**config.mk**
```make
export PLATFORM = asap7
export DESIGN_NAME = led_pattern_gen
export DESIGN_NICKNAME = d
export VERILOG_FILES = /design/src/rtl/led_pattern_gen_pkg.sv /design/src/rtl/led_channel.sv /design/src/rtl/led_pattern_gen.sv
export SDC_FILE = /design/constraint.sdc
export NUM_CORES = 1
export LEC_CHECK = 0
export ABC_CLOCK_PERIOD_IN_PS = 430
export BUFFER_PORTS_ARGS = -buffer_cell BUFx2_ASAP7_75t_R
export CORE_MARGIN = 2
export CORE_UTILIZATION = 45
export CORNER = TC
export DETAILED_ROUTE_END_ITERATION = 8
export GPL_TIMING_DRIVEN = 0
export PLACE_DENSITY = 0.65
export SYNTH_ARGS = -nofsm -noshare
export SYNTH_HDL_FRONTEND = slang
export SYNTH_SLANG_ARGS = --single-unit
```
**constraint.sdc**
```tcl
# times in ps, capacitances in fF
create_clock -name CLK -period 430 [get_ports CLK]
set_clock_uncertainty 5 [all_clocks]
set_input_delay 64.5 -clock CLK [delete_from_list [all_inputs] [get_ports CLK]]
set_output_delay 64.5 -clock CLK [all_outputs]
set_load 0.5 [all_outputs]
```
**src/rtl/led_pattern_gen_pkg.sv**
```systemverilog
// Shared definitions for the LED pattern generator: mode encodings and field widths.
package led_pattern_gen_pkg;

    typedef enum logic [2:0] {
        MODE_OFF     = 3'd0,
        MODE_ON      = 3'd1,
        MODE_BLINK   = 3'd2,
        MODE_PWM     = 3'd3,
        MODE_BREATHE = 3'd4
    } mode_e;

    localparam int unsigned CH_W   = 4;   // width of the channel index
    localparam int unsigned PWM_W  = 8;   // width of PWM counter and duty
    localparam int unsigned ARG_W  = 16;  // width of the configuration argument
    localparam int unsigned MODE_W = 3;

endpackage

```
**src/rtl/led_channel.sv**
```systemverilog
// One LED channel: holds its configuration and pattern state, produces the unregistered lit level.
module led_channel
    import led_pattern_gen_pkg::*;
#(
    parameter int unsigned DEFAULT_PERIOD = 250
) (
    input  logic              CLK,
    input  logic              RST_N,
    input  logic              tick,
    input  logic [PWM_W-1:0]  pwm_cnt,
    input  logic              load,
    input  logic [MODE_W-1:0] mode,
    input  logic [ARG_W-1:0]  arg,
    output logic              lit
);

    logic [MODE_W-1:0] mode_q;
    logic [ARG_W-1:0]  arg_q;
    logic [ARG_W-1:0]  phase_q;
    logic [PWM_W-1:0]  duty_q;
    logic              down_q;
    logic              blink_q;
    logic [ARG_W-1:0]  phase_last;

    // An argument of zero blinks like an argument of one.
    assign phase_last = (arg_q == '0) ? '0 : arg_q - ARG_W'(1);

    // Configuration load takes priority over a coincident tick; ticks advance the active pattern.
    always_ff @(posedge CLK or negedge RST_N) begin
        if (!RST_N) begin
            mode_q  <= MODE_BLINK;
            arg_q   <= ARG_W'(DEFAULT_PERIOD);
            phase_q <= '0;
            duty_q  <= '0;
            down_q  <= 1'b0;
            blink_q <= 1'b0;
        end else if (load) begin
            mode_q  <= mode;
            arg_q   <= arg;
            phase_q <= '0;
            duty_q  <= '0;
            down_q  <= 1'b0;
            blink_q <= 1'b0;
        end else if (tick) begin
            if (mode_q == MODE_BLINK) begin
                if (phase_q == phase_last) begin
                    blink_q <= ~blink_q;
                    phase_q <= '0;
                end else begin
                    phase_q <= phase_q + ARG_W'(1);
                end
            end
            if (mode_q == MODE_BREATHE) begin
                // Turn around as soon as an end point is reached so each end is held one tick.
                if (!down_q) begin
                    duty_q <= duty_q + PWM_W'(1);
                    if (duty_q == PWM_W'(254)) down_q <= 1'b1;
                end else begin
                    duty_q <= duty_q - PWM_W'(1);
                    if (duty_q == PWM_W'(1)) down_q <= 1'b0;
                end
            end
        end
    end

    // Decode the current mode into the lit level; unused encodings are dark.
    always_comb begin
        lit = 1'b0;
        case (mode_q)
            MODE_ON:      lit = 1'b1;
            MODE_BLINK:   lit = blink_q;
            MODE_PWM:     lit = (pwm_cnt < arg_q[PWM_W-1:0]);
            MODE_BREATHE: lit = (pwm_cnt < duty_q);
            default:      lit = 1'b0;
        endcase
    end

endmodule

```
**src/rtl/led_pattern_gen.sv**
```systemverilog
// Multi-channel LED pattern generator: prescaler, shared PWM base, config decode, output register.
module led_pattern_gen
    import led_pattern_gen_pkg::*;
#(
    parameter int unsigned N_LEDS         = 2,
    parameter int unsigned PRESCALE       = 50000,
    parameter int unsigned DEFAULT_PERIOD = 250,
    parameter bit          ACTIVE_LOW     = 1'b0
) (
    input  logic              CLK,
    input  logic              RST_N,
    input  logic              CFG_VALID,
    output logic              CFG_READY,
    input  logic [CH_W-1:0]   CFG_CH,
    input  logic [MODE_W-1:0] CFG_MODE,
    input  logic [ARG_W-1:0]  CFG_ARG,
    output logic [N_LEDS-1:0] LED,
    output logic              TICK
);

    localparam int unsigned    PS_W    = (PRESCALE > 1) ? $clog2(PRESCALE) : 1;
    localparam logic [PS_W-1:0] PS_LAST = PS_W'(PRESCALE - 1);

    logic [PS_W-1:0]   ps_cnt;
    logic [PWM_W-1:0]  pwm_cnt;
    logic              ready_q;
    logic [N_LEDS-1:0] load;
    logic [N_LEDS-1:0] lit;

    // Gating with ready keeps TICK low during reset even when PRESCALE is 1.
    assign TICK      = ready_q & (ps_cnt == PS_LAST);
    assign CFG_READY = ready_q;

    // Tick prescaler, wraps at PRESCALE-1.
    always_ff @(posedge CLK or negedge RST_N) begin
        if (!RST_N) begin
            ps_cnt <= '0;
        end else if (ps_cnt == PS_LAST) begin
            ps_cnt <= '0;
        end else begin
            ps_cnt <= ps_cnt + PS_W'(1);
        end
    end

    // Free-running PWM base shared by all channels.
    always_ff @(posedge CLK or negedge RST_N) begin
        if (!RST_N) begin
            pwm_cnt <= '0;
        end else begin
            pwm_cnt <= pwm_cnt + PWM_W'(1);
        end
    end

    // Ready rises on the first edge after reset release and stays high.
    always_ff @(posedge CLK or negedge RST_N) begin
        if (!RST_N) begin
            ready_q <= 1'b0;
        end else begin
            ready_q <= 1'b1;
        end
    end

    // Channel-select decode; out-of-range indices hit no channel.
    always_comb begin
        load = '0;
        for (int i = 0; i < int'(N_LEDS); i++) begin
            load[i] = CFG_VALID & ready_q & (CFG_CH == CH_W'(i));
        end
    end

    for (genvar g = 0; g < int'(N_LEDS); g++) begin : g_ch
        led_channel #(
            .DEFAULT_PERIOD(DEFAULT_PERIOD)
        ) u_ch (
            .CLK    (CLK),
            .RST_N  (RST_N),
            .tick   (TICK),
            .pwm_cnt(pwm_cnt),
            .load   (load[g]),
            .mode   (CFG_MODE),
            .arg    (CFG_ARG),
            .lit    (lit[g])
        );
    end

    // Registered, polarity-corrected LED pins.
    always_ff @(posedge CLK or negedge RST_N) begin
        if (!RST_N) begin
            LED <= {N_LEDS{ACTIVE_LOW}};
        end else begin
            LED <= lit ^ {N_LEDS{ACTIVE_LOW}};
        end
    end

endmodule

```
After elaboration in Yosys (flattened, before gate mapping)
Index checks and enable logic that the tools add are counted.
{ "totals": {"wordCells": 110, "latchBits": 0, "rom_bits": 0, "in_bits": 26, "mem_count": 0, "ram_bits": 0, "ff_bits": 117, "output_inout_bits": 4} }
{ "classes": {"n_lt_le_gt_ge": 4, "reduce_logical": 17, "eq_ne": 16, "mul": 0, "muxes": 41, "bitwise": 6, "shifts": 0, "div_mod_pow": 0, "add_sub_neg": 10} }
{ "ops": {"columns": ["cell", "count"], "rows": [
  ["$mux 16", 11],
  ["$mux 8", 8],
  ["$add 16x1->16 const B", 3],
  ["$eq 16x16->1", 2],
  ["$logic_not 16->1", 2],
  ["$lt 8x8->1", 4],
  ["$sub 16x1->16 const B", 2],
  ["$add 8x1->8 const B", 3],
  ["$mux 1", 20],
  ["$eq 16x16->1 const B", 1],
  ["$eq 8x1->1 const B", 2],
  ["$eq 8x8->1 const B", 2],
  ["$reduce_bool 2->1", 8],
  ["$sub 8x1->8 const B", 2],
  ["$eq 3x2->1 const B", 4],
  ["$pmux 1 s4", 2],
  ["$reduce_and 2->1", 4],
  ["$eq 3x1->1 const B", 2],
  ["$eq 3x3->1 const B", 2],
  ["$reduce_and 3->1", 2],
  ["$and 1x1->1", 4],
  ["$eq 4x1->1 const B", 1],
  ["$logic_not 4->1", 1],
  ["$not 1->1", 2]
]} }

Longest topological paths before layout
Gate-level depths: netlist (run 1).
{ "logic_depth": {"depth_word": 7, "depth_mapped": 14, "ltp_nobuf": 9} }

Modules after synthesis
From an unflattened synthesis (run 1), not the netlist that was laid out.
{ "unflattened": {"cells_unflattened": 940, "area_unflattened_um2": 126.263} }
{ "modules_own_cells": {"columns": ["module", "seq_area_each_um2", "n_inst", "area_per_inst_um2", "cells_each"], "rows": [
  ["led_channel", 17.059, 2, 54.267, 417],
  ["led_pattern_gen", 10.235, 1, 17.729, 106]
]} }

Worst setup path after synthesis (run 1)
No wires, ideal clock.
{ "synth_path": {"kind": "reg-to-reg", "start": "register g_ch[0].u_ch.arg_q[0]", "end": "register g_ch[0].u_ch.phase_q[4]", "synth_period_minus_slack_ps": 441.3, "arrival_ps": 407.9, "required_time_ps": 396.6, "setup_ps": 28.4, "stages_incl_launch_ff": 12, "n_path_buf": 2, "slack_ps": -11.3, "path_cell_list": "DFFASRHQNx1 > AND4x1 > BUFx2 > AND5x1 > XNOR2x2 > XNOR2x2 > AO21x1 > AO32x1 > AO21x2 > BUFx3 > OA21x2 > OAI21x1"} }
{ "synth_via": {"elab_chain_cells": 7, "word_cells_on_any_way": 8, "cone_classes": "1 x add/sub; 1 x eq/ne; 5 x mux; 1 x reduce/logical"} }
{ "synth_rtl": {"columns": ["item", "line", "rtl"], "rows": [
  ["start, declared", "led_channel.sv:18", "logic [ARG_W-1:0] arg_q;"],
  ["start signal, assigned", "led_channel.sv:32", "arg_q <= ARG_W'(DEFAULT_PERIOD);"],
  ["start signal, assigned", "led_channel.sv:39", "arg_q <= arg;"],
  ["$sub 16x1->16 / $logic_not 16->1 (equally long branches)", "led_channel.sv:26", "assign phase_last = (arg_q == '0) ? '0 : arg_q - ARG_W'(1);"],
  ["$mux 16 *", "led_channel.sv:26", null],
  ["$eq 16x16->1 *", "led_channel.sv:46", "if (phase_q == phase_last) begin"],
  ["$mux 16 *", "led_channel.sv:46", null],
  ["$mux 16 *", "led_channel.sv:45", "if (mode_q == MODE_BLINK) begin"],
  ["$mux 16 *", "led_channel.sv:44", "end else if (tick) begin"],
  ["$mux 16 *", "led_channel.sv:37", "end else if (load) begin"],
  ["end signal, assigned", "led_channel.sv:50", "phase_q <= phase_q + ARG_W'(1);"],
  ["end, declared", "led_channel.sv:19", "logic [ARG_W-1:0] phase_q;"]
]} }
Every way passes the cells marked *; elsewhere a longest branch is shown, timed or not. The select of a mux whose other input is x is not followed.
A chain may end at the register's enable or synchronous reset.

Worst setup path in the final report (run 1)
{ "layout_path": {"start": "register g_ch[1].u_ch.arg_q[4]", "end": "register g_ch[1].u_ch.phase_q[5]"} }
{ "layout_via": {"elab_chain_cells": 7, "word_cells_on_any_way": 8, "cone_classes": "1 x add/sub; 1 x eq/ne; 5 x mux; 1 x reduce/logical"} }
{ "layout_rtl": {"columns": ["item", "line"], "rows": [
  ["start, declared", "led_channel.sv:18"],
  ["start signal, assigned", "led_channel.sv:32"],
  ["start signal, assigned", "led_channel.sv:39"],
  ["$sub 16x1->16 / $logic_not 16->1 (equally long branches)", "led_channel.sv:26"],
  ["$mux 16 *", "led_channel.sv:26"],
  ["$eq 16x16->1 *", "led_channel.sv:46"],
  ["$mux 16 *", "led_channel.sv:46"],
  ["$mux 16 *", "led_channel.sv:45"],
  ["$mux 16 *", "led_channel.sv:44"],
  ["$mux 16 *", "led_channel.sv:37"],
  ["end signal, assigned", "led_channel.sv:50"],
  ["end, declared", "led_channel.sv:19"]
]} }
Marks and branches as above.

==> flow_metrics.env, run 1 <==
export IMPL_status="finished, violations left"
export IMPL_violations="setup timing"
export IMPL_leakage_nw=120
export IMPL_syn_avg_cell_area_um2=0.135
export IMPL_dp_hpwl_um=1830
export IMPL_min_period_over_period_pct=102
export IMPL_drive_above_1_share_pct=35.5
export IMPL_grt_first_pass_wirelength_um=4040
export IMPL_rsz0062_at_grt="true"
export IMPL_diodes=0
export IMPL_min_path_type="input pin to flip-flop"
export IMPL_reg2regPathDepth=11
export IMPL_grt_max_degree=54
export IMPL_boundaryPins=30
export IMPL_clockBufferDepth=2
export IMPL_required_ps=501
export IMPL_wl_m3_um=1220
export IMPL_p_comb_share_pct=38.1
export IMPL_max_slew_worst_pin_slew_ps=94.7
export IMPL_synthesis_area_um2=120
export IMPL_synth_area_leaders="DFFASRHQNx1 37%, AO21x1 6.9%, XNOR2x2 5.3%"
export IMPL_synth_largest_area_cell="DFFASRHQNx1"
export IMPL_std_cell_rows=59
export IMPL_worst_setup_path_end_kind="flip-flop"
export IMPL_root_buffer="BUFx4"
export IMPL_die_x_um=20.3
export IMPL_crit_type="flip-flop to flip-flop"
export IMPL_worst_slack_ps=-6.72
export IMPL_first_pass_iters=4
export IMPL_portBuffers=29
export IMPL_setup_viol=9
export IMPL_layout_nets=1153
export IMPL_utilization_pct=56.1
export IMPL_instances_no_fill=1258
export IMPL_synth_seq_cells=117
export IMPL_area_growth_pct=20.7
export IMPL_fp_dieH_um=20.3
export IMPL_cts_buffers_inserted=17
export IMPL_slew_headroom_pct=70.4
export IMPL_seq_power_share_pct=27.5
export IMPL_vdd_drop_max_mv=3.30
export IMPL_overflow=0
export IMPL_fmaxAchievable_mhz=2290
export IMPL_fin_crit_ps=437
export IMPL_dp_cells=1160
export IMPL_routed_top_layer="M5"
export IMPL_grt_pass1_vias=8131
export IMPL_drv_cap=0
export IMPL_holdWs_ps=11.4
export IMPL_postRouteAntennaNets=0
export IMPL_wl_per_cell_um=2.05
export IMPL_dr_total_vias=9203
export IMPL_dieArea_um2=414
export IMPL_clock_latency_ps=87
export IMPL_power_net_switching_w=0.000384
export IMPL_grt_usage_pct=7.42
export IMPL_whs_path_depth=3
export IMPL_numClockSinks=117
export IMPL_synth_top_area_share_pct=36.9
export IMPL_viasPerCell=7.32
export IMPL_wl_um=2580
export IMPL_coreArea_um2=259
export IMPL_yosysUniqueCellTypes=43
export IMPL_hold_violations=0
export IMPL_path_max_fanout=8
export IMPL_clkPwrFrac_pct=34.4
export IMPL_drt_iter0_drc=239
export IMPL_ys_warn_count=1
export IMPL_drv_slew=0
export IMPL_wl_m2_um=1040
export IMPL_arrival_ps=507
export IMPL_cellPowerDensity_nw_per_um2=7340
export IMPL_place_gp_congestion=0.568
export IMPL_internal_power_w=0.000682
export IMPL_cp_start_kind="flip-flop"
export IMPL_htree_levels=4
export IMPL_wl_m4_um=282
export IMPL_p_sw_share_pct=36.0
export IMPL_syn_inst=894
export IMPL_route_detailed_drc=0
export IMPL_ys_seq_area_share_pct=36.9
export IMPL_cts_tree="done"
export IMPL_clk_pin_slew_ps=15
export IMPL_initial_utilization_pct=46.5
-- sequential cells by signal, summed over array words and instances (netlist names) --
signal             cells
CFG_READY              1
LED                    2
g_ch.u_ch.arg_q       32
g_ch.u_ch.blink_q      2
g_ch.u_ch.down_q       2
g_ch.u_ch.duty_q      16
g_ch.u_ch.mode_q       6
g_ch.u_ch.phase_q     32
ps_cnt                16
pwm_cnt                8
-- cells in the mapped netlist (all sizes together) --
cell and number:
AO21 102, OR2 13, NOR2 42, OA22 4, TIEHI 1, OA222 1
OA21 27, AND2 57, AO221 4, OAI21 25, AO31 4, OA211 11
AND4 42, AOI211 4, OR4 24, AND5 11, AOI21 15, NOR3 1
AO32 7, XOR2 18, DFFASRHQN 117, NAND2 20, INV 103, AOI221 1
OA221 1, BUF 57, OR5 8, XNOR2 40, AO211 3, OAI22 2
OR3 32, AO22 6, AND3 61, MAJ 19, AOI22 1, NAND3 10
-- kinds of logic (layout without fill, tap and decap cells) --
| group | Yosys count | count (layout) | share of synthesized area (%) |
|---|---|---|---|
| compound gates | 218 | 218 | 19.9 |
| xor+xnor | 58 | 58 | 7.73 |
| fa+ha+maj | 19 | 19 | 2.07 |
| buf+inv | 160 | 288 | 7.76 |
| flops | 117 | 117 | 36.9 |
| other cells | 1 | 118 | 0.0364 |
| simple gates | 321 | 322 | 25.7 |
-- worst max-delay path, stage by stage (launching register included) --
cell         delay, ps
DFFASRHQNx1         58
BUFx6f              24
AND5x2              41
XNOR2x2             40
OA211x2             39
OR4x1               36
AO32x1              31
OR5x1               45
BUFx6f              24
AND3x4              34
AND3x1              19
AO21x2              25
-- path summary, 6_finish.rpt --
path                                  startpoint                       to  slack (ps)
setup reg to reg           g_ch[1].u_ch.arg_q[4]  g_ch[1].u_ch.phase_q[5]          -7
hold reg to reg             g_ch[1].u_ch.blink_q     g_ch[1].u_ch.blink_q          53
min in group asynchronous                  RST_N   g_ch[0].u_ch.duty_q[5]          13
hold / removal                        CFG_ARG[4]    g_ch[1].u_ch.arg_q[4]          11
setup / recovery           g_ch[1].u_ch.arg_q[4]  g_ch[1].u_ch.phase_q[5]          -7
max in group asynchronous                  RST_N   g_ch[1].u_ch.mode_q[1]         344
-- metal layers --
layer | vias up | track usage (%)
M6 | 0 | 0
M2 | 5182 | 18.6
M1 | 3476 | -
M5 | 0 | 1.47
M3 | 514 | 14.2
M4 | 31 | 2.03
M7 | - | 0
-- stage by stage --
step,total power (W),setup WS [ps],cell area (µm²),TNS [ps]
5_1_grt,0.00110,-14.2,145,-141
2_1_floorplan,0.000599,-4.84,125,-23.6
6_report,0.00107,-6.72,145,-49.1
4_1_cts,0.00105,-2.47,143,-10.8
3_3_place_gp,0.000644,-26.6,131,-509
3_5_place_dp,0.000648,-28.7,132,-556
-- placed cells by master (no fill, tap or decap), types with 5 or more instances in the layout --
master,instances
CKINVDCx5p33,5
NAND2x1,18
MAJx2,19
XOR2x2,18
OA211x2,11
OAI21x1,25
INVx1,103
BUFx3,61
NAND3x1,10
NOR2x1,41
OR4x1,23
AOI21x1,15
AND5x2,5
AND3x1,60
OR2x2,13
DFFASRHQNx1,117
OR5x1,8
TIEHIx1,118
AND5x1,6
BUFx2,72
AO21x1,95
AND2x2,54
BUFx6f,16
OR3x1,31
XNOR2x2,40
AND4x1,39
AO32x1,7
AO21x2,7
BUFx10,18
OA21x2,27
AO22x1,6
-- area by class of cell --
class	count	area, µm²
Fill cell	1418	114
Multi-Input combinational cell	617	67.6
Sequential cell	117	44.4
Timing Repair Buffer	99	8.95
Tie cell	118	5.16
Buffer	54	5.06
Inverter	103	4.51
Clock buffer	19	3.78
Tap cell	118	3.44
Clock inverter	13	2.38
-- power groups by stage --
stage | Combinational (W) | Clock [W] | Sequential (W)
2_1_floorplan | 0.000299 | 0 | 0.000300
3_3_place_gp | 0.000338 | 0 | 0.000306
3_5_place_dp | 0.000342 | 0 | 0.000305
4_1_cts | 0.000389 | 0.000370 | 0.000292
5_1_grt | 0.000424 | 0.000381 | 0.000296
6_report | 0.000406 | 0.000367 | 0.000293
-- what timing repair did --
action | 4_1_cts | 5_1_grt
pin swaps | 13 | 24
gates cloned | 2 | 2
hold buffers | 11 | 0
setup buffers | 36 | 18
endpoints found under the setup margin | 35 | 29
hold endpoints to repair | 29 | 0
resized for setup | 15 | 19
Power figures use the tool's default switching activity.
==> run 2, diff against run 1 <==
ABC_CLOCK_PERIOD_IN_PS = 540   (was 430)
BUFFER_PORTS_ARGS = -buffer_cell BUFx4_ASAP7_75t_R   (was -buffer_cell BUFx2_ASAP7_75t_R)
PLACE_DENSITY = default   (was 0.65)
clock period = 540 ps   (was 430 ps; I/O delays follow)
==> run 2 against run 1 <==
Compared with the run above: the flow now finishes without violations; worst hold slack improved by 1.6 ps; combinational power decreased by 32%; sequential share of layout area is 1.7 points higher; via count down 3.8%; die area did not move; clock-buffer cell count unchanged; final cell count down 5.2%; register-to-register slack better by 69 ps; largest power group is now clock; design area decreased by 5.2%.
==> flow_metrics.env, run 2 (synthesized netlist as in run 1, its figures left out) <==
export IMPL_status="finished, final reports clean"
export IMPL_critical_path_most_common_cell="XNOR2x2"
export IMPL_drt_iter0_drc=233
export IMPL_route_detailed_drc=0
export IMPL_instances_no_fill=1192
export IMPL_setup_viol=0
export IMPL_final_common_cell="TIEHIx1"
export IMPL_drv_cap=0
export IMPL_finalSetupTns_ps=0
export IMPL_grt_pass1_vias=7726
export IMPL_path_max_fanout=10
export IMPL_vdd_drop_max_mv=3.24
export IMPL_reg_top3="g_ch.u_ch.arg_q (32), g_ch.u_ch.phase_q (32)"
export IMPL_first_pass_iters=3
export IMPL_drive_above_1_share_pct=30.6
export IMPL_root_buffer="BUFx4"
export IMPL_fin_crit_ps=478
export IMPL_area_growth_pct=14.5
export IMPL_htree_levels=4
export IMPL_rsz0062_at_grt="false"
export IMPL_cp_start_kind="flip-flop"
export IMPL_mostFrequentLayoutCells="118 x TIEHIx1, 117 x DFFASRHQNx1, 103 x INVx1"
export IMPL_grt_usage_pct=7.37
export IMPL_dp_cells=1158
export IMPL_min_path_type="input pin to asynchronous set/reset pin"
export IMPL_diodes=0
export IMPL_ctsResizeCount=0
export IMPL_crit_chain="AND4x1 -> BUFx2 -> AND5x1 -> XNOR2x2 -> XNOR2x2 -> AO21x1 -> AO32x1 -> AO21x2 -> BUFx3 -> OR3x1 -> NAND2x1"
export IMPL_path_depth=11
export IMPL_hold_violations=0
export IMPL_viasPerCell=7.43
export IMPL_reg2reg_from="g_ch[0].u_ch.arg_q[0]"
export IMPL_overflow=0
export IMPL_crit_family="simple AND/OR/NAND/NOR gates"
export IMPL_clk_pin_slew_ps=17
export IMPL_min_period_over_period_pct=88.5
export IMPL_max_slew_worst_pin_slew_ps=117
export IMPL_cts_buffers_inserted=17
export IMPL_portBuffers=29
export IMPL_die_x_um=20.3
export IMPL_slew_headroom_pct=63.5
export IMPL_cp_slowest_cell="DFFASRHQNx1"
export IMPL_drv_slew=0
export IMPL_reg2reg_to="g_ch[0].u_ch.phase_q[15]"
export IMPL_wl_per_cell_um=2.12
export IMPL_cts_tree="done"
export IMPL_leakage_nw=110
export IMPL_grt_first_pass_wirelength_um=3960
export IMPL_postRouteAntennaNets=0
export IMPL_std_cell_rows=59
export IMPL_dieArea_um2=414
export IMPL_crit_type="flip-flop to flip-flop"
export IMPL_r2r_slack_ps=62
export IMPL_dp_hpwl_um=1840
export IMPL_layout_nets=1088
export IMPL_grt_max_degree=118
export IMPL_numClockSinks=117
export IMPL_initial_utilization_pct=46.5
export IMPL_dr_total_vias=8855
export IMPL_cpPeakStageDelay_ps=75
export IMPL_worst_setup_path_end_kind="flip-flop"
export IMPL_boundaryPins=30
export IMPL_wl_um=2530
export IMPL_cellPowerDensity_nw_per_um2=5800
export IMPL_fmaxAchievable_mhz=2090
export IMPL_fp_dieH_um=20.3
export IMPL_arrival_ps=537
export IMPL_reg2regPathDepth=11
export IMPL_place_gp_congestion=0.565
export IMPL_critPathBufInv=2
export IMPL_required_ps=600
export IMPL_coreArea_um2=259
export IMPL_clockBufferDepth=2
export IMPL_clock_latency_ps=86
[run 2: cell count changes in the layout (fill, tap and decap cells not counted), moves of 3 or more]
cell          delta
BUFx3           -50
BUFx2           -32
BUFx4           +28
BUFx6f           -9
CKINVDCx5p33     -5
AND4x1           +3
AND4x2           -3
AND5x1           +3
AND5x2           -3
[run 2: final cells by class]
cell class	instances	area, µm²
fill	1421	121
tie	118	5.16
timing repair buffer	32	3.91
inverter	103	4.51
clock inverter	12	1.18
tap	118	3.44
clock buffer	19	3.78
multi-input combinational	616	66.6
buffer	57	4.83
sequential	117	44.4
[run 2: how the worst max path moves through the flow]
stage / to / slack [ps] / startpoint
2_1_floorplan: g_ch[0].u_ch.phase_q[4] / 99 / g_ch[0].u_ch.arg_q[0]
6_report: g_ch[0].u_ch.phase_q[15] / 62 / g_ch[0].u_ch.arg_q[0]
3_5_place_dp: g_ch[0].u_ch.phase_q[9] / 66 / g_ch[0].u_ch.arg_q[0]
3_3_place_gp: g_ch[0].u_ch.phase_q[9] / 69 / g_ch[0].u_ch.arg_q[0]
4_1_cts: g_ch[0].u_ch.phase_q[15] / 66 / g_ch[0].u_ch.arg_q[0]
5_1_grt: g_ch[0].u_ch.phase_q[15] / 52 / g_ch[0].u_ch.arg_q[1]
[run 2: what timing repair did]
action | in CTS | in global routing
hold buffers | 0 | 1
setup buffers | 0 | 0
endpoints found under the hold margin | 0 | 4
[run 2: routing by layer]
metal	global-route usage, %	vias to the layer above	wire, µm
M2	18.6	5098	1100
M6	0	0	0
M7	0	-	0
M4	1.89	32	200
M5	1.48	0	31
M1	-	3343	-
M3	14.1	382	1200
[run 2: metrics by stage]
step                      total power [W]  hold slack [ps]  setup slack [ps]  cell area (µm²)  util [%]
final                            0.000799             13.0              62.3              138      53.2
after global routing             0.000827             11.6              51.6              138      53.2
after CTS                        0.000800             18.0              65.5              137      52.8
after detailed placement         0.000517             53.2              65.8              132      50.9
after global placement           0.000516             52.5              68.7              132      50.9
after floorplan                  0.000476             49.3              98.7              125         -
[run 2: power by group]
group / switching (W) / internal [W] / leakage, nW
sequential: 0.0000276 / 0.000211 / 18.8
combinational: 0.000134 / 0.000143 / 84.5
clock: 0.000126 / 0.000157 / 7.10
total: 0.000287 / 0.000511 / 110
